Note: the PDK is modified. The flow below ran on ASAP7 with modified .lib files, in which the cells' delays, pin capacitances and power were randomly rescaled. The results are therefore not those of the original ASAP7. The other PDK files (.lef, .gds, wire RC) are unchanged.

## config.mk

```make
export PLATFORM = asap7
export DESIGN_NAME = module_split_deserializer
export DESIGN_NICKNAME = d
export VERILOG_FILES = /design/src/rtl/module_split_deserializer.sv
export SDC_FILE = /design/constraint.sdc
export NUM_CORES = 1
export LEC_CHECK = 0
export BC_NLDM_LIB_FILES = /design/modified/asap7sc7p5t_AO_RVT_FF_nldm_211120.lib /design/modified/asap7sc7p5t_INVBUF_RVT_FF_nldm_220122.lib /design/modified/asap7sc7p5t_OA_RVT_FF_nldm_211120.lib /design/modified/asap7sc7p5t_SIMPLE_RVT_FF_nldm_211120.lib /design/modified/asap7sc7p5t_SEQ_RVT_FF_nldm_220123.lib
export BUFFER_PORTS_ARGS = -buffer_cell BUFx2_ASAP7_75t_R
export CORE_MARGIN = 1.2
export CORE_UTILIZATION = 50
export CORNER = BC
export DETAILED_ROUTE_END_ITERATION = 6
export PLACE_DENSITY = 0.7
export RECOVER_POWER = 50
export SYNTH_ARGS = -nofsm -noshare
export SYNTH_HDL_FRONTEND = slang
export SYNTH_SLANG_ARGS = --single-unit
```

## constraint.sdc

```tcl
# times in ps, capacitances in fF
create_clock -name clock_ds -period 220 [get_ports clock_ds]
set_input_delay 22 -clock clock_ds [delete_from_list [all_inputs] [get_ports clock_ds]]
set_output_delay 22 -clock clock_ds [all_outputs]
set_load 3 [all_outputs]
```

## src/rtl/module_split_deserializer.sv

```systemverilog
// Split-stage deserializer: packs sampled data bits LSB-first into words,
// accumulates the parity of the sampled state bits for each word, and hands
// completed or flushed words to a 2-entry valid/ready output buffer.
module module_split_deserializer #(
    parameter  int WIDTH_DS = 8,
    localparam int CNT_W_DS = $clog2(WIDTH_DS + 1)
) (
    input  logic                clock_ds,
    input  logic                reset_n_ds,
    input  logic                enable_ds,
    input  logic                data_bit_ds,
    input  logic                state_bit_ds,
    input  logic                flush_ds,
    input  logic                ready_in_ds,
    output logic                valid_out_ds,
    output logic [WIDTH_DS-1:0] word_out_ds,
    output logic [CNT_W_DS-1:0] count_out_ds,
    output logic                parity_out_ds,
    output logic                overflow_ds,
    output logic                busy_ds
);

    typedef enum logic {
        IDLE    = 1'b0,
        COLLECT = 1'b1
    } state_e;

    state_e                state_q, state_d;
    logic [WIDTH_DS-1:0]   shift_q, shift_d;
    logic [CNT_W_DS-1:0]   cnt_q, cnt_d;
    logic                  par_q, par_d;

    logic [WIDTH_DS-1:0]   buf_word_q [2];
    logic [CNT_W_DS-1:0]   buf_cnt_q  [2];
    logic                  buf_par_q  [2];
    logic                  rd_ptr_q, wr_ptr_q;
    logic [1:0]            occ_q, occ_d;
    logic                  overflow_q;
    logic                  busy_q;

    logic [WIDTH_DS-1:0]   cap_shift;
    logic [CNT_W_DS-1:0]   cap_cnt;
    logic                  cap_par;
    logic                  emit, pop, accept;

    // Capture the current bit (if enabled), then decide whether a word leaves
    // the collector this edge and whether the buffer can take it.
    always_comb begin
        cap_shift = shift_q;
        cap_cnt   = cnt_q;
        cap_par   = par_q;
        if (enable_ds) begin
            for (int unsigned i = 0; i < WIDTH_DS; i++) begin
                if (CNT_W_DS'(i) == cnt_q) begin
                    cap_shift[i] = data_bit_ds;
                end
            end
            cap_cnt = cnt_q + CNT_W_DS'(1);
            cap_par = par_q ^ state_bit_ds;
        end

        // Completion and flush on the same edge fold into a single emit.
        emit   = (cap_cnt == CNT_W_DS'(WIDTH_DS)) | (flush_ds & (cap_cnt != '0));
        pop    = (occ_q != 2'd0) & ready_in_ds;
        accept = emit & ((occ_q != 2'd2) | pop);

        if (emit) begin
            shift_d = '0;
            cnt_d   = '0;
            par_d   = 1'b0;
        end else begin
            shift_d = cap_shift;
            cnt_d   = cap_cnt;
            par_d   = cap_par;
        end
        state_d = (cnt_d == '0) ? IDLE : COLLECT;

        case ({accept, pop})
            2'b10:   occ_d = occ_q + 2'd1;
            2'b01:   occ_d = occ_q - 2'd1;
            default: occ_d = occ_q;
        endcase
    end

    // Collector, output buffer, sticky overflow and registered busy flag.
    always_ff @(posedge clock_ds or negedge reset_n_ds) begin
        if (!reset_n_ds) begin
            state_q    <= IDLE;
            shift_q    <= '0;
            cnt_q      <= '0;
            par_q      <= 1'b0;
            for (int unsigned i = 0; i < 2; i++) begin
                buf_word_q[i] <= '0;
                buf_cnt_q[i]  <= '0;
                buf_par_q[i]  <= 1'b0;
            end
            rd_ptr_q   <= 1'b0;
            wr_ptr_q   <= 1'b0;
            occ_q      <= 2'd0;
            overflow_q <= 1'b0;
            busy_q     <= 1'b0;
        end else begin
            state_q <= state_d;
            shift_q <= shift_d;
            cnt_q   <= cnt_d;
            par_q   <= par_d;
            if (accept) begin
                buf_word_q[wr_ptr_q] <= cap_shift;
                buf_cnt_q[wr_ptr_q]  <= cap_cnt;
                buf_par_q[wr_ptr_q]  <= cap_par;
                wr_ptr_q             <= ~wr_ptr_q;
            end
            if (pop) begin
                rd_ptr_q <= ~rd_ptr_q;
            end
            occ_q <= occ_d;
            if (emit && !accept) begin
                overflow_q <= 1'b1;
            end
            busy_q <= (state_d == COLLECT) | (occ_d != 2'd0);
        end
    end

    // Head of the buffer, forced to zero while the buffer is empty.
    always_comb begin
        valid_out_ds  = (occ_q != 2'd0);
        word_out_ds   = valid_out_ds ? buf_word_q[rd_ptr_q] : '0;
        count_out_ds  = valid_out_ds ? buf_cnt_q[rd_ptr_q]  : '0;
        parity_out_ds = valid_out_ds ? buf_par_q[rd_ptr_q]  : 1'b0;
        overflow_ds   = overflow_q;
        busy_ds       = busy_q;
    end

endmodule

```

## asap7_excerpts/config.mk

```make
# Some lines of asap7/config.mk
# A value set with ?= is a default, which the design's own settings replace.
export DONT_USE_CELLS          = *x1p*_ASAP7* *xp*_ASAP7*
export DONT_USE_CELLS          += SDF* ICG*
export MIN_ROUTING_LAYER       ?= M2
export MIN_CLK_ROUTING_LAYER   ?= M4
export MAX_ROUTING_LAYER       ?= M7
```

## asap7_excerpts/tech.lef

```lef
# Some lines of asap7/lef/asap7_tech_1x_201209.lef
LAYER M2
  TYPE ROUTING ;
  DIRECTION HORIZONTAL ;
  WIDTH 0.018 ;
  PITCH 0.045 0.036 ;
END M2
LAYER M3
  TYPE ROUTING ;
  DIRECTION VERTICAL ;
  PITCH 0.036 ;
  WIDTH 0.018 ;
END M3
LAYER M4
  TYPE ROUTING ;
  DIRECTION HORIZONTAL ;
  PITCH 0.048 ;
  WIDTH 0.024 ;
END M4
LAYER M5
  TYPE ROUTING ;
  DIRECTION VERTICAL ;
  PITCH 0.048 ;
  WIDTH 0.024 ;
END M5
LAYER M6
  TYPE ROUTING ;
  DIRECTION HORIZONTAL ;
  PITCH 0.064 ;
  WIDTH 0.032 ;
END M6
LAYER M7
  TYPE ROUTING ;
  DIRECTION VERTICAL ;
  PITCH 0.064 ;
  WIDTH 0.032 ;
  TYPE ROUTING ;
  DIRECTION VERTICAL ;
END M7
# Some lines of asap7/lef/asap7sc7p5t_28_R_1x_220121a.lef
SITE asap7sc7p5t
  CLASS CORE ;
  SIZE 0.054 BY 0.270 ;
END asap7sc7p5t
```

## asap7_excerpts/setRC.tcl

```tcl
# Some lines of asap7/setRC.tcl
# kohm/um and fF/um, for estimates until the routed wires are extracted.
set_layer_rc -layer M2 -resistance 4.62311E-02 -capacitance 1.84542E-01
set_layer_rc -layer M3 -resistance 3.63251E-02 -capacitance 1.53955E-01
set_layer_rc -layer M4 -resistance 2.03083E-02 -capacitance 1.89434E-01
set_layer_rc -layer M5 -resistance 1.93005E-02 -capacitance 1.71593E-01
set_layer_rc -layer M6 -resistance 1.18619E-02 -capacitance 1.76146E-01
set_layer_rc -layer M7 -resistance 1.25311E-02 -capacitance 1.47030E-01
set_wire_rc -signal -resistance 3.23151E-02 -capacitance 1.73323E-01
set_wire_rc -clock -resistance 5.13971E-02 -capacitance 1.44549E-01
```

## asap7_excerpts/modified/cells.lib

```liberty
/* modified .lib: these are not the original PDK's values */
/* An excerpt, not the whole library; the values are the modified ones that the flow read. Cells:
   for some kinds of gate, the type with the most total area after synthesis of run 1. Some cells of
   the worst setup path after layout of run 1 are included. Some of that path's arcs have their
   delay table, with only the index points near the path's slews and loads. Of an arc's conditions,
   only those that set its delay on the path are kept. The other tables are samples, cut to their
   first index points. All files have the units and conditions of the first. Other cells, attributes
   and tables are omitted. */
/* /design/modified/asap7sc7p5t_AO_RVT_FF_nldm_211120.lib (modified) */
library (asap7sc7p5t_AO_RVT_FF_nldm_211120) {
  delay_model : table_lookup;
  capacitive_load_unit (1,ff);
  leakage_power_unit : "1pW";
  time_unit : "1ps";
  voltage_unit : "1V";
  nom_voltage : 0.77;
  lu_table_template (delay_template_7x7_x1) {
    variable_1 : input_net_transition;
    variable_2 : total_output_net_capacitance;
  }
  power_lut_template (power_template_7x7_x1) {
    variable_1 : input_transition_time;
    variable_2 : total_output_net_capacitance;
  }
  cell (AOI21x1_ASAP7_75t_R) {
    area : 0.11664;
    leakage_power () {
      value : 66.2499;
    }
    pin (Y) {
      direction : output;
      function : "(!A1 * !B) + (!A2 * !B)";
      timing () {
        related_pin : "A2";
        timing_sense : negative_unate;
        timing_type : combinational;
        cell_fall (delay_template_7x7_x1) {
          index_1 ("10, 20, 40");
          index_2 ("0.72, 1.44, 2.88");
          values ( \
            "5.12756, 6.29929, 8.47507", \
            "6.11018, 7.43471, 9.84785", \
            "7.42042, 9.08809, 11.8939" \
          );
        }
      }
      internal_power () {
        related_pin : "B";
        when : "(!A1 * !A2)";
        rise_power (power_template_7x7_x1) {
          index_1 ("5, 10");
          index_2 ("0.36, 0.72");
          values ( \
            "0.185136, 0.187862", \
            "0.18202, 0.183533" \
          );
        }
      }
    }
    pin (A1) {
      direction : input;
      capacitance : 1.47535;
      rise_capacitance : 1.4557;
      fall_capacitance : 1.47535;
    }
    pin (A2) {
      direction : input;
      capacitance : 1.29683;
      rise_capacitance : 1.29572;
      fall_capacitance : 1.29683;
    }
    pin (B) {
      direction : input;
      capacitance : 1.47753;
      rise_capacitance : 1.47753;
      fall_capacitance : 1.47456;
    }
  }
}
/* /design/modified/asap7sc7p5t_INVBUF_RVT_FF_nldm_220122.lib (modified) */
library (asap7sc7p5t_INVBUF_RVT_FF_nldm_211120) {
  lu_table_template (delay_template_7x7_x1) {
    variable_1 : input_net_transition;
    variable_2 : total_output_net_capacitance;
  }
  cell (BUFx2_ASAP7_75t_R) {
    area : 0.0729;
    leakage_power () {
      value : 65.2339;
    }
    pin (Y) {
      direction : output;
      function : "A";
    }
    pin (A) {
      direction : input;
      capacitance : 0.542419;
      rise_capacitance : 0.542419;
      fall_capacitance : 0.542104;
    }
  }
  cell (BUFx3_ASAP7_75t_R) {
    area : 0.08748;
    pin (Y) {
      direction : output;
      function : "A";
      timing () {
        related_pin : "A";
        timing_sense : positive_unate;
        timing_type : combinational;
        cell_rise (delay_template_7x7_x1) {
          index_1 ("20, 40, 80");
          index_2 ("2.88, 5.76, 11.52, 23.04");
          values ( \
            "15.9205, 18.5589, 23.3492, 32.7108", \
            "19.2269, 21.8951, 26.7694, 36.0894", \
            "23.5307, 26.2707, 31.1636, 40.5396" \
          );
        }
      }
    }
    pin (A) {
      direction : input;
      capacitance : 0.651902;
      rise_capacitance : 0.651764;
      fall_capacitance : 0.651902;
    }
  }
  cell (INVx1_ASAP7_75t_R) {
    area : 0.04374;
    leakage_power () {
      value : 28.3761;
    }
    pin (Y) {
      direction : output;
      function : "!A";
    }
    pin (A) {
      direction : input;
      capacitance : 0.642693;
      rise_capacitance : 0.642657;
      fall_capacitance : 0.642693;
    }
  }
  cell (INVx2_ASAP7_75t_R) {
    area : 0.05832;
    pin (Y) {
      direction : output;
      function : "!A";
      timing () {
        related_pin : "A";
        timing_sense : negative_unate;
        timing_type : combinational;
        cell_fall (delay_template_7x7_x1) {
          index_1 ("10, 20, 40");
          index_2 ("2.88, 5.76, 11.52, 23.04");
          values ( \
            "5.46718, 7.92119, 12.7049, 22.1458", \
            "6.99041, 10.0472, 14.9173, 24.3974", \
            "8.96574, 13.0472, 19.159, 29.0058" \
          );
        }
      }
    }
    pin (A) {
      direction : input;
      capacitance : 1.24122;
      rise_capacitance : 1.24032;
      fall_capacitance : 1.24122;
    }
  }
}
/* /design/modified/asap7sc7p5t_OA_RVT_FF_nldm_211120.lib (modified) */
library (asap7sc7p5t_OA_RVT_FF_nldm_211120) {
  lu_table_template (delay_template_7x7_x1) {
    variable_1 : input_net_transition;
    variable_2 : total_output_net_capacitance;
  }
  cell (OA211x2_ASAP7_75t_R) {
    area : 0.11664;
    leakage_power () {
      value : 73.6129;
    }
    pin (Y) {
      direction : output;
      function : "(A1 * B * C) + (A2 * B * C)";
      timing () {
        related_pin : "C";
        timing_sense : positive_unate;
        timing_type : combinational;
        when : "(A1 * A2 * B)";
        cell_fall (delay_template_7x7_x1) {
          index_1 ("20, 40, 80");
          index_2 ("1.44, 2.88");
          values ( \
            "25.8806, 28.2479", \
            "31.6273, 33.9962", \
            "41.395, 43.9155" \
          );
        }
      }
    }
    pin (A1) {
      direction : input;
      capacitance : 0.573636;
      rise_capacitance : 0.568837;
      fall_capacitance : 0.573636;
    }
    pin (A2) {
      direction : input;
      capacitance : 0.604644;
      rise_capacitance : 0.604271;
      fall_capacitance : 0.604644;
    }
    pin (B) {
      direction : input;
      capacitance : 0.463238;
      rise_capacitance : 0.463238;
      fall_capacitance : 0.456108;
    }
    pin (C) {
      direction : input;
      capacitance : 0.474097;
      rise_capacitance : 0.474097;
      fall_capacitance : 0.465491;
    }
  }
}
/* /design/modified/asap7sc7p5t_SIMPLE_RVT_FF_nldm_211120.lib (modified) */
library (asap7sc7p5t_SIMPLE_RVT_FF_nldm_250407) {
  lu_table_template (delay_template_7x7) {
    variable_1 : input_net_transition;
    variable_2 : total_output_net_capacitance;
  }
  power_lut_template (power_template_7x7) {
    variable_1 : input_transition_time;
    variable_2 : total_output_net_capacitance;
  }
  cell (AND4x1_ASAP7_75t_R) {
    area : 0.10206;
    cell_leakage_power : 42.5943;
    leakage_power () {
      value : 42.5943;
    }
    pin (Y) {
      direction : output;
      function : "(A * B * C * D)";
      timing () {
        related_pin : "A";
        timing_sense : positive_unate;
        timing_type : combinational;
        cell_rise (delay_template_7x7) {
          index_1 ("5, 10, 20");
          index_2 ("0.72, 1.44");
          values ( \
            "11.9916, 13.8093", \
            "12.7209, 14.5378", \
            "14.3534, 16.162" \
          );
        }
      }
      internal_power () {
        related_pin : "D";
        rise_power (power_template_7x7) {
          index_1 ("5, 10");
          index_2 ("0.72, 1.44, 2.88");
          values ( \
            "0.372721, 0.379782, 0.391431", \
            "0.363142, 0.370067, 0.381246" \
          );
        }
      }
    }
    pin (A) {
      direction : input;
      capacitance : 0.710197;
      rise_capacitance : 0.708899;
      fall_capacitance : 0.710197;
    }
    pin (B) {
      direction : input;
      capacitance : 0.662968;
      rise_capacitance : 0.662968;
      fall_capacitance : 0.651581;
    }
    pin (C) {
      direction : input;
      capacitance : 0.66108;
      rise_capacitance : 0.66108;
      fall_capacitance : 0.648683;
    }
    pin (D) {
      direction : input;
      capacitance : 0.68046;
      rise_capacitance : 0.68046;
      fall_capacitance : 0.667276;
    }
  }
  cell (NAND2x1_ASAP7_75t_R) {
    area : 0.08748;
    cell_leakage_power : 37.9719;
    leakage_power () {
      value : 37.9719;
    }
    pin (Y) {
      direction : output;
      function : "(!A) + (!B)";
    }
    pin (A) {
      direction : input;
      capacitance : 1.14372;
      rise_capacitance : 1.14372;
      fall_capacitance : 1.10803;
    }
    pin (B) {
      direction : input;
      capacitance : 1.14538;
      rise_capacitance : 1.14368;
      fall_capacitance : 1.14538;
    }
  }
  cell (NAND3x2_ASAP7_75t_R) {
    area : 0.2916;
    pin (Y) {
      direction : output;
      function : "(!A) + (!B) + (!C)";
      timing () {
        related_pin : "A";
        timing_sense : negative_unate;
        timing_type : combinational;
        cell_rise (delay_template_7x7) {
          index_1 ("40, 80");
          index_2 ("2.88, 5.76, 11.52, 23.04");
          values ( \
            "17.6606, 23.0725, 31.6663, 46.5557", \
            "23.8655, 30.9629, 42.1695, 59.6578" \
          );
        }
      }
    }
    pin (A) {
      direction : input;
      capacitance : 3.06457;
      rise_capacitance : 3.05382;
      fall_capacitance : 3.06457;
    }
    pin (B) {
      direction : input;
      capacitance : 2.9902;
      rise_capacitance : 2.9902;
      fall_capacitance : 2.89504;
    }
    pin (C) {
      direction : input;
      capacitance : 2.77434;
      rise_capacitance : 2.77434;
      fall_capacitance : 2.67123;
    }
  }
  cell (NOR2x1_ASAP7_75t_R) {
    area : 0.08748;
    cell_leakage_power : 24.3126;
    leakage_power () {
      value : 24.3126;
    }
    pin (Y) {
      direction : output;
      function : "(!A * !B)";
      timing () {
        related_pin : "A";
        timing_sense : negative_unate;
        timing_type : combinational;
        cell_rise (delay_template_7x7) {
          index_1 ("5, 10, 20");
          index_2 ("0.72, 1.44");
          values ( \
            "4.05001, 5.1776", \
            "4.77748, 5.94106", \
            "5.7147, 7.10201" \
          );
        }
      }
    }
    pin (A) {
      direction : input;
      capacitance : 1.11123;
      rise_capacitance : 1.07381;
      fall_capacitance : 1.11123;
    }
    pin (B) {
      direction : input;
      capacitance : 1.12627;
      rise_capacitance : 1.12627;
      fall_capacitance : 1.12427;
    }
  }
  cell (OR4x1_ASAP7_75t_R) {
    area : 0.10206;
    cell_leakage_power : 30.7305;
    leakage_power () {
      value : 30.7305;
    }
    pin (Y) {
      direction : output;
      function : "(A) + (B) + (C) + (D)";
      timing () {
        related_pin : "C";
        timing_sense : positive_unate;
        timing_type : combinational;
        cell_fall (delay_template_7x7) {
          index_1 ("5, 10, 20");
          index_2 ("11.52, 23.04");
          values ( \
            "45.8922, 68.5171", \
            "46.6425, 69.2683", \
            "48.126, 70.7604" \
          );
        }
      }
    }
    pin (A) {
      direction : input;
      capacitance : 0.591237;
      rise_capacitance : 0.591237;
      fall_capacitance : 0.589842;
    }
    pin (B) {
      direction : input;
      capacitance : 0.552281;
      rise_capacitance : 0.54193;
      fall_capacitance : 0.552281;
    }
    pin (C) {
      direction : input;
      capacitance : 0.551101;
      rise_capacitance : 0.539699;
      fall_capacitance : 0.551101;
    }
    pin (D) {
      direction : input;
      capacitance : 0.567399;
      rise_capacitance : 0.555003;
      fall_capacitance : 0.567399;
    }
  }
  cell (TIEHIx1_ASAP7_75t_R) {
    area : 0.04374;
    cell_leakage_power : 0.614041;
    leakage_power () {
      value : 0.614041;
    }
    pin (H) {
      direction : output;
      function : "1";
    }
  }
  cell (XNOR2x2_ASAP7_75t_R) {
    area : 0.16038;
    cell_leakage_power : 95.7063;
    leakage_power () {
      value : 95.7063;
    }
    pin (Y) {
      direction : output;
      function : "(A * B) + (!A * !B)";
      timing () {
        related_pin : "A";
        timing_sense : non_unate;
        timing_type : combinational;
        cell_rise (delay_template_7x7) {
          index_1 ("5, 10");
          index_2 ("1.44, 2.88");
          values ( \
            "15.1368, 16.792", \
            "15.9802, 17.6394" \
          );
        }
      }
    }
    pin (A) {
      direction : input;
      capacitance : 1.47185;
      rise_capacitance : 1.46313;
      fall_capacitance : 1.47185;
    }
    pin (B) {
      direction : input;
      capacitance : 1.3795;
      rise_capacitance : 1.3795;
      fall_capacitance : 1.24878;
    }
  }
}
/* /design/modified/asap7sc7p5t_SEQ_RVT_FF_nldm_220123.lib (modified) */
library (asap7sc7p5t_SEQ_RVT_FF_nldm_220123) {
  lu_table_template (delay_template_7x7) {
    variable_1 : input_net_transition;
    variable_2 : total_output_net_capacitance;
  }
  power_lut_template (passive_power_template_7x1) {
    variable_1 : input_transition_time;
  }
  cell (DFFASRHQNx1_ASAP7_75t_R) {
    area : 0.37908;
    leakage_power () {
      value : 129.656;
    }
    pin (QN) {
      direction : output;
      function : "IQN";
      timing () {
        related_pin : "CLK";
        timing_sense : non_unate;
        timing_type : rising_edge;
        cell_rise (delay_template_7x7) {
          index_1 ("20, 40, 80");
          index_2 ("1.44, 2.88, 5.76, 11.52");
          values ( \
            "35.3203, 39.9275, 47.5739, 60.604", \
            "38.4224, 43.0308, 50.6767, 63.7015", \
            "42.4909, 47.0966, 54.7378, 67.7696" \
          );
        }
      }
    }
    pin (CLK) {
      direction : input;
      capacitance : 0.543404;
      rise_capacitance : 0.543404;
      fall_capacitance : 0.543195;
      internal_power () {
        when : "(!D * !RESETN * !SETN * !QN)";
        rise_power (passive_power_template_7x1) {
          index_1 ("5, 10, 20");
          values ( \
            "0.183975, 0.181313, 0.178735" \
          );
        }
      }
    }
    pin (D) {
      direction : input;
      capacitance : 0.673303;
      rise_capacitance : 0.673303;
      fall_capacitance : 0.670152;
    }
    pin (RESETN) {
      direction : input;
      capacitance : 0.867142;
      rise_capacitance : 0.867142;
      fall_capacitance : 0.864327;
    }
    pin (SETN) {
      direction : input;
      capacitance : 1.25762;
      rise_capacitance : 1.25508;
      fall_capacitance : 1.25762;
    }
    ff (IQN,IQNN) {
      clear : "!SETN";
      clocked_on : "CLK";
      next_state : "!D";
      preset : "!RESETN";
    }
  }
}
```

The following results are with the modified .lib, not the original.
; Use of the excerpt's cells after synthesis of run 1
[synth_cell_usage]
columns = cell, n, area_um2
row1 = DFFASRHQNx1, 45, 17.059
row2 = AND4x1, 27, 2.756
row3 = AOI21x1, 19, 2.216
row4 = NAND2x1, 24, 2.100
row5 = OA211x2, 14, 1.633
row6 = INVx1, 29, 1.268
row7 = BUFx2, 14, 1.021
row8 = NOR2x1, 11, 0.962
row9 = OR4x1, 9, 0.919
row10 = XNOR2x2, 5, 0.802
row11 = NAND3x2, 2, 0.583
row12 = BUFx3, 3, 0.262
row13 = INVx2, 2, 0.117
row14 = TIEHIx1, 1, 0.044
row15 = other types (17), 71, 8.733
row16 = total, 276, 40.474

; Cell delays on the worst setup path of the routed design of run 1
; Extracted parasitics: loads include the wires, and delays are computed at the effective capacitance, not at the whole load.
[layout_launch]
path_kind = reg2reg
launch_clk_at_ps = 36.9
[layout_arcs]
columns = cell, arc, edge_in_out, input_wire_delay_ps, input_transition_ps, fanout, output_load_fF, arc_delay_ps
row1 = DFFASRHQNx1, CLK->QN, rise->rise, 0.0, 28.6, 4, 4.19, 44.6
row2 = INVx2, A->Y, rise->fall, 0.4, 28.6, 12, 8.94, 13.8
row3 = OA211x2, C->Y, fall->fall, 0.9, 21.1, 1, 0.60, 24.8
row4 = OR4x1, C->Y, fall->fall, 0.0, 7.3, 9, 13.40, 48.7
row5 = NAND3x2, A->Y, fall->rise, 2.2, 64.2, 9, 10.09, 34.5
row6 = BUFx3, A->Y, rise->rise, 2.4, 47.5, 5, 7.32, 23.6
row7 = AOI21x1, A2->Y, rise->fall, 1.0, 17.8, 1, 0.84, 6.1
[layout_capture]
arrival_time_ps = 239.8
t_required_ps = 253.5
path_slack_ps = 13.7

The following results are with the modified .lib, not the original.
==> key figures, run 1 <==
Floorplan
  – Die H: 11.40 um
  – Ports: 23
  – Initial Utilization: 52.58%
  – Row cnt: 32
  – Core area: 76.98 um2
  – Width of the die: 11.40 um
  – Die area: 129.9 um2

Setup path
  – Peak per-stage delay on the critical path: 49 ps
  – Crit-path cells: INVx2 > OA211x2 > OR4x1 > NAND3x2 > BUFx3 > AOI21x1
  – CP Max Fanout: 12
  – Endpoint class of the critical path: register
  – Worst EP arrival: 240 ps
  – Crit path required time: 254 ps
  – Worst R2R Start: cnt_q[1]$_DFF_PN0_
  – Crit path max-delay cell type: OR4x1
  – Critical path origin: cnt_q[1]$_DFF_PN0_
  – Startpoint types: register
  – Type of the worst setup path: register to register

Status
  – Run status: completed

Timing
  – Setup repair after global routing missed its margin: false
  – Skew final: 4.001 ps
  – Setup-failing EPs final: 0
  – Fin worst setup slack: 13.70 ps
  – Final cycle utilization of the critical path: 93.77%
  – Worst Max-Slew Pin Slew: 150.1 ps
  – Min cycle time layout: 206.3 ps
  – Final setup TNS: 0 ps
  – Max Fclk: 4847 MHz
  – Count of final hold-check violations: 0
  – Pins Over Slew Limit: 0
  – Max-slew headroom: 53.09%

Drt
  – WL final: 692 um
  – Via-to-Cell Ratio: 6.674
  – Routed vias: 2,663
  – DRC violations left: 0
  – Drt wl/cell: 1.734 um
  – DR pass1 iterations: 4
  – Antenna viol nets, final: 0
  – Iteration-0 DRC count of the detailed router: 110

Pwr
  – Clock power share: 11.7%
  – Combinational power share: 57.1%
  – Worst vdd ir: 5.487 mV
  – Psw: 0.5783 mW
  – Switch share: 52.67%
  – PwrDens: 24,470 nW/um2
  – Internal: 0.5198 mW
  – Seq pwr share: 31.2%
  – Leak: 14.62 nW

Clocking
  – Post-CTS Resized: 0
  – Max clock buf depth: 2
  – CTS H-tree lvls: 2
  – Clk Latency, worst-skew pair: 37 ps
  – Clk root buf: BUFx2
  – CTS tree: done
  – Clock buffer count from CTS: 5
  – CTS clk-pin slew, worst paths: 29 ps
  – Clk sinks: 45

Synthesis
  – Area contributors post-synth: DFFASRHQNx1 42%, AND4x1 6.8%, AOI21x1 5.5%, NAND2x1 5.2%, AO31x2 4.6%
  – Yosys reg bits: 45
  – Average cell area after synthesis: 0.1466 um2
  – Largest area contributor in the netlist: DFFASRHQNx1
  – Yosys synthesis warning count: 1
  – Register area share after synthesis: 42.15%
  – Area share of the largest cell type after synthesis: 42.15%
  – Post-Synthesis Cells: 276
  – Netlist cell types: 31
  – Syn Std Cell Area: 40.47 um2

Finish
  – Antenna diodes: 0
  – Most frequent cells in the layout: 45 x DFFASRHQNx1, 45 x TIEHIx1, 29 x INVx1, 29 x BUFx2, 27 x AND4x1
  – Layout cell share with drive strength beyond 1: 29.55%
  – Fill cell count: 421
  – Fin nets: 342
  – Area growth syn-to-layout: 10.88%
  – Fin area: 44.88 um2
  – Final Util: 58.30%

Place
  – IO Port Bufs: 22
  – GPL Wtd Cong: 0.5547
  – Placed cell area: 44.29 um2
  – DP Worst Slack: 21.38 ps
  – DP Wirelength: 511.5 um

GRT
  – Global-route wire length before repair: 1124 um
  – Largest net degree at the start of global routing: 46
  – Total grt overflow: 0
  – Vias in the first global route: 2,346
  – Overall Global Routing Usage: 6.693%

Flow run
  – Maxcap violations: 0

Hold path
  – Worst Hold Class: input pin to register
  – Hold path start: flush_ds
[power groups by stage]
stage / combinational, mW / sequential (mW) / clock [mW]
3_5_place_dp: 0.630 / 0.349 / 0
4_1_cts: 0.631 / 0.343 / 0.131
2_1_floorplan: 0.564 / 0.329 / 0
5_1_grt: 0.660 / 0.350 / 0.137
3_3_place_gp: 0.625 / 0.348 / 0
6_report: 0.627 / 0.343 / 0.129
[final timing paths]
path                                                   end  slack (ps)  cells after the start
worst min-delay path                    cnt_q[2]$_DFF_PN0_           6                      3
worst max register to register  buf_word_q[11]$_DFFE_PN0P_          14                      6
max in group asynchronous        buf_word_q[9]$_DFFE_PN0P_         176                      1
worst max-delay path            buf_word_q[11]$_DFFE_PN0P_          14                      6
min in group asynchronous          overflow_ds$_DFFE_PN0P_          14                      1
worst min register to register     overflow_ds$_DFFE_PN0P_          30                      1
[metrics by stage]
step / hold WS (ps) / power (mW) / std cells
detailed placement: 29.53 / 0.9790 / 391
CTS: 5.951 / 1.105 / 399
floorplan: 8.646 / 0.8922 / 320
global route: 5.211 / 1.148 / 399
global placement: 29.16 / 0.9722 / 391
finish: 6.440 / 1.098 / 399
[flip-flops by register name (all words and copies together) (netlist names)]
signal and count:
buf_par_q 2, wr_ptr_q 1, occ_q 2, buf_cnt_q 8, cnt_q 4, par_q 1, busy_ds 1, rd_ptr_q 1
buf_word_q 16, overflow_ds 1, shift_q 8
[layer usage]
| layer | global-route usage, % | vias to the layer above | routed length (um) |
|---|---|---|---|
| M3 | 12.64 | 115 | 327 |
| M6 | 0 | 0 | 0 |
| M7 | 0 | - | 0 |
| M1 | - | 1030 | - |
| M4 | 1.841 | 12 | 56 |
| M5 | 1.446 | 0 | 12 |
| M2 | 16.73 | 1506 | 296 |
[synthesized netlist by cell type, drive strengths merged]
cell       instances
NOR2              11
OR4                9
XOR2               1
XNOR2              5
AO211              1
OA211             14
AND5               4
OA21              13
TIEHI              1
OR2                2
INV               31
OAI21              2
AND4              27
AO31               8
BUF               25
AO21               9
OR5                1
OR3                4
AO22               1
NAND3              2
NAND2             25
DFFASRHQN         45
AND2              10
AOI21             19
AND3               6
[area by class of cell]
cell class	count	area [um2]	area share, %
clock inverters	2	0.1604	0.3574
flip-flops and latches	45	17.06	38.01
multi-input cells	174	19.36	43.14
clock buffers	5	0.3645	0.8122
repair buffers	33	2.712	6.043
inverters	31	1.385	3.086
tie cells	45	1.968	4.386
well taps	64	1.866	4.159
[worst max-delay path, delay by kind of cell, from the launching register on]
| family | cells | cell delay, ps |
|---|---|---|
| AND/OR/NAND/NOR | 2 | 83 |
| AO/OA/AOI/OAI | 2 | 31 |
| flip-flops | 1 | 45 |
| buffers and inverters | 2 | 37 |
[what timing repair did]
action                    CTS  global route
setup buffers               0             0
hold endpoints to repair    3             0
hold buffers                1             0
[cells by family after synthesis]
logic type / Yosys count / share of synthesized area, %
other: 1 / 0.1081
xor gates and xnor gates: 6 / 2.378
AOI/OAI and AO/OA: 67 / 20.82
DFF: 45 / 42.15
and+or+nand+nor: 101 / 24.64
buffers and inverters: 56 / 9.906
(Power assumes the default switching activity.)
==> run 2, diff against run 1 <==
--- a/config.mk
+++ b/config.mk
@@ -8,10 +8,11 @@
 export BC_NLDM_LIB_FILES = /design/modified/asap7sc7p5t_AO_RVT_FF_nldm_211120.lib /design/modified/asap7sc7p5t_INVBUF_RVT_FF_nldm_220122.lib /design/modified/asap7sc7p5t_OA_RVT_FF_nldm_211120.lib /design/modified/asap7sc7p5t_SIMPLE_RVT_FF_nldm_211120.lib /design/modified/asap7sc7p5t_SEQ_RVT_FF_nldm_220123.lib
 export BUFFER_PORTS_ARGS = -buffer_cell BUFx2_ASAP7_75t_R
 export CORE_MARGIN = 1.2
-export CORE_UTILIZATION = 50
+export CORE_UTILIZATION = 60
 export CORNER = BC
+export CTS_CLUSTER_SIZE = 20
 export DETAILED_ROUTE_END_ITERATION = 6
-export PLACE_DENSITY = 0.7
+export PLACE_DENSITY = 0.81
 export RECOVER_POWER = 50
 export SYNTH_ARGS = -nofsm -noshare
 export SYNTH_HDL_FRONTEND = slang
The following results are with the modified .lib, not the original.
==> key figures, run 2 (same netlist as run 1, synthesis figures left out) <==
Status
  – Run status: completed (unchanged)

Timing
  – Worst Max-Slew Pin Slew: 156.8 ps (was 150.1 ps)
  – Post-Route Hold Slack: 6.401 ps (was 6.440 ps)
  – Max-slew headroom: 51.00% (was 53.09%)
  – Max Fclk: 4805 MHz (was 4847 MHz)
  – Count of final hold-check violations: 0 (unchanged)
  – Final setup TNS: 0 ps (unchanged)
  – Setup repair after global routing missed its margin: false (unchanged)
  – Min cycle time layout: 208.1 ps (was 206.3 ps)
  – Fin worst setup slack: 11.88 ps (was 13.70 ps)
  – Pins Over Slew Limit: 0 (unchanged)
  – Skew final: 3.143 ps (was 4.001 ps)
  – Setup-failing EPs final: 0 (unchanged)
  – Final cycle utilization of the critical path: 94.60% (was 93.77%)

GRT
  – Global-route wire length before repair: 1184 um (was 1124 um)
  – Overall Global Routing Usage: 8.055% (was 6.693%)
  – Largest net degree at the start of global routing: 46 (unchanged)
  – Total grt overflow: 0 (unchanged)
  – Vias in the first global route: 2,426 (was 2,346)

Finish
  – Area growth syn-to-layout: 10.92% (was 10.88%)
  – Layout cell share with drive strength beyond 1: 30.38% (was 29.55%)
  – Largest registers: buf_word_q: 16 flops, buf_cnt_q: 8 flops, shift_q: 8 flops (unchanged)
  – Antenna diodes: 0 (unchanged)
  – Top reg by flops: buf_word_q (unchanged)
  – Fin area: 44.89 um2 (was 44.88 um2)
  – Most frequent cells in the layout: 45 x DFFASRHQNx1, 45 x TIEHIx1, 31 x BUFx2, 29 x INVx1, 27 x AND4x1 (was 45 x DFFASRHQNx1, 45 x TIEHIx1, 29 x INVx1, 29 x BUFx2, 27 x AND4x1)
  – Finished Layout Cells: 397 (was 399)
  – Max reg flops: 16 (unchanged)
  – Final Util: 70.31% (was 58.30%)
  – Fin nets: 345 (was 342)
  – Fill cell count: 354 (was 421)

Setup path
  – Endpoint class of the critical path: register (unchanged)
  – Crit path required time: 249 ps (was 254 ps)
  – Path depth of the worst reg2reg path: 6 (unchanged)
  – Worst EP arrival: 237 ps (was 240 ps)
  – CP Max Fanout: 33 (was 12)
  – Worst r2r dst: shift_q[6]$_DFF_PN0_ (was buf_word_q[11]$_DFFE_PN0P_)
  – Type of the worst setup path: register to register (unchanged)
  – Worst R2R Start: cnt_q[1]$_DFF_PN0_ (unchanged)
  – Startpoint types: register (unchanged)
  – R2R Setup Slk: 12 ps (was 14 ps)

Place
  – Placed cell area: 44.21 um2 (was 44.29 um2)
  – GPL Wtd Cong: 0.5683 (was 0.5547)
  – IO Port Bufs: 22 (unchanged)
  – Placed cell count: 388 (was 391)
  – DP Wirelength: 511.6 um (was 511.5 um)
  – DP Worst Slack: 20.18 ps (was 21.38 ps)

Drt
  – Via-to-Cell Ratio: 6.927 (was 6.674)
  – Iteration-0 DRC count of the detailed router: 101 (was 110)
  – Routed vias: 2,750 (was 2,663)
  – WL M4: 75 um (was 56 um)
  – DR pass1 iterations: 2 (was 4)
  – DRC violations left: 0 (unchanged)
  – Antenna viol nets, final: 0 (unchanged)
  – WL final: 709 um (was 692 um)
  – Routed wl M3: 358 um (was 327 um)
  – Drt wl/cell: 1.786 um (was 1.734 um)
  – Routed length on M2: 263 um (was 296 um)

Pwr
  – Switch share: 52.37% (was 52.67%)
  – Internal: 0.5266 mW (was 0.5198 mW)
  – Seq pwr share: 31.0% (was 31.2%)
  – PwrDens: 24,630 nW/um2 (was 24,470 nW/um2)
  – Combinational power share: 56.9% (was 57.1%)
  – Worst vdd ir: 5.291 mV (was 5.487 mV)
  – Clock power share: 12.1% (was 11.7%)
  – Total power: 1.106 mW (was 1.098 mW)
  – Leak: 14.66 nW (was 14.62 nW)
  – Psw: 0.5789 mW (was 0.5783 mW)

Floorplan
  – Ports: 23 (unchanged)
  – Initial Utilization: 63.39% (was 52.58%)
  – Row cnt: 29 (was 32)
  – Die area: 112.6 um2 (was 129.9 um2)
  – Die H: 10.61 um (was 11.40 um)
  – Core area: 63.85 um2 (was 76.98 um2)
  – Width of the die: 10.61 um (was 11.40 um)

Clocking
  – CTS H-tree lvls: 2 (unchanged)
  – Clk root buf: BUFx2 (unchanged)
  – Post-CTS Resized: 0 (unchanged)
  – Clk Latency, worst-skew pair: 37 ps (about the same)
  – CTS clk-pin slew, worst paths: 27 ps (was 29 ps)
  – Clock buffer count from CTS: 5 (unchanged)
  – Max clock buf depth: 2 (unchanged)
  – Postcts setup bufs: 0 (unchanged)
  – Hold_buf cts: 1 (unchanged)
  – CTS tree: done (unchanged)
  – Clk sinks: 45 (unchanged)

Hold path
  – Worst Hold Class: input pin to asynchronous set/reset pin (was input pin to register)

Flow run
  – Maxcap violations: 0 (unchanged)
run 2: changes by cell type in the layout (fill, tap and decap cells not counted):
| cell | previous run | this run |
|---|---|---|
| INVx3 | 1 | 0 |
| BUFx4f | 0 | 1 |
| BUFx6f | 3 | 0 |
| BUFx2 | 29 | 31 |
| BUFx3 | 6 | 11 |
run 2: layer usage:
metal / part of all wire [%] / up-vias / global-route usage (%)
M1: - / 1037 / -
M2: 37 / 1535 / 19.47
M3: 50 / 163 / 15.83
M4: 11 / 15 / 2.310
M5: 1.7 / 0 / 1.684
M6: 0 / 0 / 0
M7: 0 / - / 0
run 2: worst max-delay path by stage:
stage,start,to,slack (ps),cells after the start
global route,cnt_q[1]$_DFF_PN0_,shift_q[4]$_DFF_PN0_,7,6
CTS,cnt_q[1]$_DFF_PN0_,shift_q[6]$_DFF_PN0_,18,6
floorplan,cnt_q[1]$_DFF_PN0_,buf_word_q[12]$_DFFE_PN0P_,57,7
global placement,cnt_q[1]$_DFF_PN0_,shift_q[6]$_DFF_PN0_,23,6
finish,cnt_q[1]$_DFF_PN0_,shift_q[6]$_DFF_PN0_,12,6
detailed placement,cnt_q[1]$_DFF_PN0_,shift_q[6]$_DFF_PN0_,20,6
run 2: critical path, stage by stage (launching register included):
cell	delay, ps
DFFASRHQNx1	50
NAND2x1	25
AOI21x1	7
OR4x1	37
BUFx3	40
NAND2x2	23
AND2x2	11
run 2: power by group through the flow:
stage / logic, mW / clock network, mW / registers, mW
floorplan: 0.564 / 0 / 0.329
global placement: 0.623 / 0 / 0.345
detailed placement: 0.631 / 0 / 0.349
CTS: 0.632 / 0.136 / 0.344
global route: 0.662 / 0.145 / 0.350
finish: 0.629 / 0.134 / 0.343
run 2: cell type report:
class	count	area, um2	share of cell area, %
tie	45	1.968	4.385
clock buffer	7	0.5540	1.234
sequential	45	17.06	38.00
multi-input combinational	174	19.36	43.13
clock inverter	1	0.08748	0.1949
tap	58	1.691	3.767
inverter	31	1.385	3.085
timing repair buffer	36	2.785	6.203
==> run 3, diff against run 2 <==
--- a/config.mk
+++ b/config.mk
@@ -12,7 +12,7 @@
 export CORNER = BC
 export CTS_CLUSTER_SIZE = 20
 export DETAILED_ROUTE_END_ITERATION = 6
-export PLACE_DENSITY = 0.81
+export PLACE_DENSITY = 0.77
 export RECOVER_POWER = 50
 export SYNTH_ARGS = -nofsm -noshare
 export SYNTH_HDL_FRONTEND = slang
The following results are with the modified .lib, not the original.
==> key figures, run 3 (same netlist as run 1, synthesis figures left out) <==
Place
  – DP Wirelength: 490.1 um (was 511.6 um)
  – Placed cell count: 384 (was 388)
  – GPL Wtd Cong: 0.5490 (was 0.5683)
  – IO Port Bufs: 22 (unchanged)

Drt
  – DRC violations left: 0 (unchanged)
  – Antenna viol nets, final: 0 (unchanged)
  – Routed length on M2: 265 um (was 263 um)
  – Drt wl/cell: 1.684 um (was 1.786 um)
  – Routed wl M3: 317 um (was 358 um)
  – Iteration-0 DRC count of the detailed router: 138 (was 101)
  – WL final: 662 um (was 709 um)
  – Via-to-Cell Ratio: 6.738 (was 6.927)
  – DR pass1 iterations: 4 (was 2)
  – Routed vias: 2,648 (was 2,750)
  – WL M4: 66 um (was 75 um)

Finish
  – Area growth syn-to-layout: 10.99% (was 10.92%)
  – Fin nets: 341 (was 345)
  – Most frequent cells in the layout: 45 x DFFASRHQNx1, 45 x TIEHIx1, 29 x INVx1, 29 x BUFx2, 27 x AND4x1 (was 45 x DFFASRHQNx1, 45 x TIEHIx1, 31 x BUFx2, 29 x INVx1, 27 x AND4x1)
  – Top reg by flops: buf_word_q (unchanged)
  – Antenna diodes: 0 (unchanged)
  – Max reg flops: 16 (unchanged)
  – Finished Layout Cells: 393 (was 397)
  – Largest registers: buf_word_q: 16 flops, buf_cnt_q: 8 flops, shift_q: 8 flops (unchanged)
  – Final Util: 70.36% (was 70.31%)
  – Layout cell share with drive strength beyond 1: 29.55% (was 30.38%)

Timing
  – Min cycle time layout: 199.1 ps (was 208.1 ps)
  – Setup repair after global routing missed its margin: false (unchanged)
  – Final cycle utilization of the critical path: 90.52% (was 94.60%)
  – Setup-failing EPs final: 0 (unchanged)
  – Skew final: 3.923 ps (was 3.143 ps)
  – Worst Max-Slew Pin Slew: 138.7 ps (was 156.8 ps)
  – Max-slew headroom: 56.65% (was 51.00%)
  – Final setup TNS: 0 ps (unchanged)
  – Max Fclk: 5022 MHz (was 4805 MHz)
  – Count of final hold-check violations: 0 (unchanged)
  – Pins Over Slew Limit: 0 (unchanged)

GRT
  – Largest net degree at the start of global routing: 46 (unchanged)
  – Global-route wire length before repair: 1108 um (was 1184 um)
  – Overall Global Routing Usage: 7.509% (was 8.055%)
  – Total grt overflow: 0 (unchanged)
  – Vias in the first global route: 2,378 (was 2,426)

Hold path
  – Worst Hold Class: input pin to register (was input pin to asynchronous set/reset pin)
  – Worst Hold End: cnt_q[1]$_DFF_PN0_
  – Hold path start: flush_ds
  – Worst hold stages: 3

Pwr
  – Switch share: 51.13% (was 52.37%)
  – Internal: 0.5524 mW (was 0.5266 mW)
  – Combinational power share: 55.1% (was 56.9%)
  – Seq pwr share: 30.2% (was 31.0%)
  – PwrDens: 25,160 nW/um2 (was 24,630 nW/um2)
  – Worst vdd ir: 5.579 mV (was 5.291 mV)
  – Leak: 14.66 nW (about the same)
  – Clock power share: 14.7% (was 12.1%)
  – Psw: 0.5779 mW (was 0.5789 mW)

Status
  – Run status: completed (unchanged)

Clocking
  – Clock buffer count from CTS: 5 (unchanged)
  – Postcts setup bufs: 0 (unchanged)
  – Max clock buf depth: 2 (unchanged)
  – Clk sinks: 45 (unchanged)
  – Hold_buf cts: 1 (unchanged)
  – Post-CTS Resized: 0 (unchanged)
  – Clk Latency, worst-skew pair: 37 ps (about the same)
  – CTS clk-pin slew, worst paths: 29 ps (was 27 ps)
  – CTS H-tree lvls: 2 (unchanged)
  – CTS tree: done (unchanged)
  – Clk root buf: BUFx2 (unchanged)

Setup path
  – Path depth of the worst reg2reg path: 5 (was 6)
  – Startpoint types: register (unchanged)
  – CP Max Fanout: 13 (was 33)
  – Type of the worst setup path: register to register (unchanged)
  – Worst R2R Start: cnt_q[1]$_DFF_PN0_ (unchanged)
  – R2R Setup Slk: 21 ps (was 12 ps)
  – Crit path required time: 248 ps (was 249 ps)
  – Worst EP arrival: 227 ps (was 237 ps)
  – Endpoint class of the critical path: register (unchanged)
  – Worst r2r dst: buf_word_q[15]$_DFFE_PN0P_ (was shift_q[6]$_DFF_PN0_)

Floorplan
  – Initial Utilization: 63.39% (unchanged)
  – Row cnt: 29 (unchanged)
  – Die H: 10.61 um (unchanged)
  – Width of the die: 10.61 um (unchanged)
  – Core area: 63.85 um2 (unchanged)
  – Die area: 112.6 um2 (unchanged)
  – Ports: 23 (unchanged)

Flow run
  – Maxcap violations: 0 (unchanged)
-- run 3: cell count changes in the layout (fill, tap and decap cells not counted) --
cell	change
INVx3	+2
BUFx24	+1
BUFx6f	+1
BUFx3	-4
BUFx2	-2
INVx4	-1
BUFx4f	-1
-- run 3: per-layer routing --
layer  GRT usage [%]  share of wire [%]  vias to the layer above
M7                 0                  0                        -
M1                 -                  -                     1029
M3             14.08                 48                      143
M5             1.646                1.8                        0
M4             2.021                 10                       17
M2             19.03                 40                     1459
M6                 0                  0                        0
-- run 3: power by group through the flow --
stage | clock (mW) | combinational (mW) | sequential [mW]
after global routing | 0.175 | 0.657 | 0.349
after floorplan | 0 | 0.564 | 0.329
after global placement | 0 | 0.618 | 0.345
after CTS | 0.168 | 0.627 | 0.342
final | 0.167 | 0.623 | 0.341
after detailed placement | 0 | 0.625 | 0.347
-- run 3: worst max-delay path: stages, from the launching register on --
cell and delay (ps):
DFFASRHQNx1 48, INVx2 15, OA211x2 25, OR4x1 39, NAND3x2 38, OA21x2 20
-- run 3: how the worst max path moves through the flow --
stage	start	endpoint	slack, ps	cells past startpoint
CTS	cnt_q[1]$_DFF_PN0_	buf_word_q[15]$_DFFE_PN0P_	23	5
finish	cnt_q[1]$_DFF_PN0_	buf_word_q[15]$_DFFE_PN0P_	21	5
floorplan	cnt_q[1]$_DFF_PN0_	buf_word_q[12]$_DFFE_PN0P_	57	7
detailed placement	cnt_q[1]$_DFF_PN0_	buf_word_q[15]$_DFFE_PN0P_	27	5
global route	cnt_q[1]$_DFF_PN0_	buf_word_q[15]$_DFFE_PN0P_	14	5
global placement	cnt_q[1]$_DFF_PN0_	buf_word_q[7]$_DFFE_PN0P_	29	5
-- run 3: stage by stage --
stage / hold WS [ps] / power, mW / instance area, um2 / setup WS [ps]
after global placement: 28.84 / 0.9627 / 43.92 / 29.35
final: 5.872 / 1.130 / 44.92 / 20.87
after detailed placement: 29.06 / 0.9718 / 43.92 / 27.42
after floorplan: 8.646 / 0.8922 / 42.40 / 57.41
after CTS: 5.230 / 1.137 / 44.94 / 22.90
after global routing: 4.468 / 1.181 / 44.92 / 14.00
-- run 3: final cells by class --
type	instances	area, um2
Multi-Input combinational cell	174	19.36
Fill cell	350	18.92
Sequential cell	45	17.06
Timing Repair Buffer	32	2.508
Tie cell	45	1.968
Tap cell	58	1.691
Inverter	31	1.385
Clock buffer	6	0.8019
Clock inverter	2	0.1458
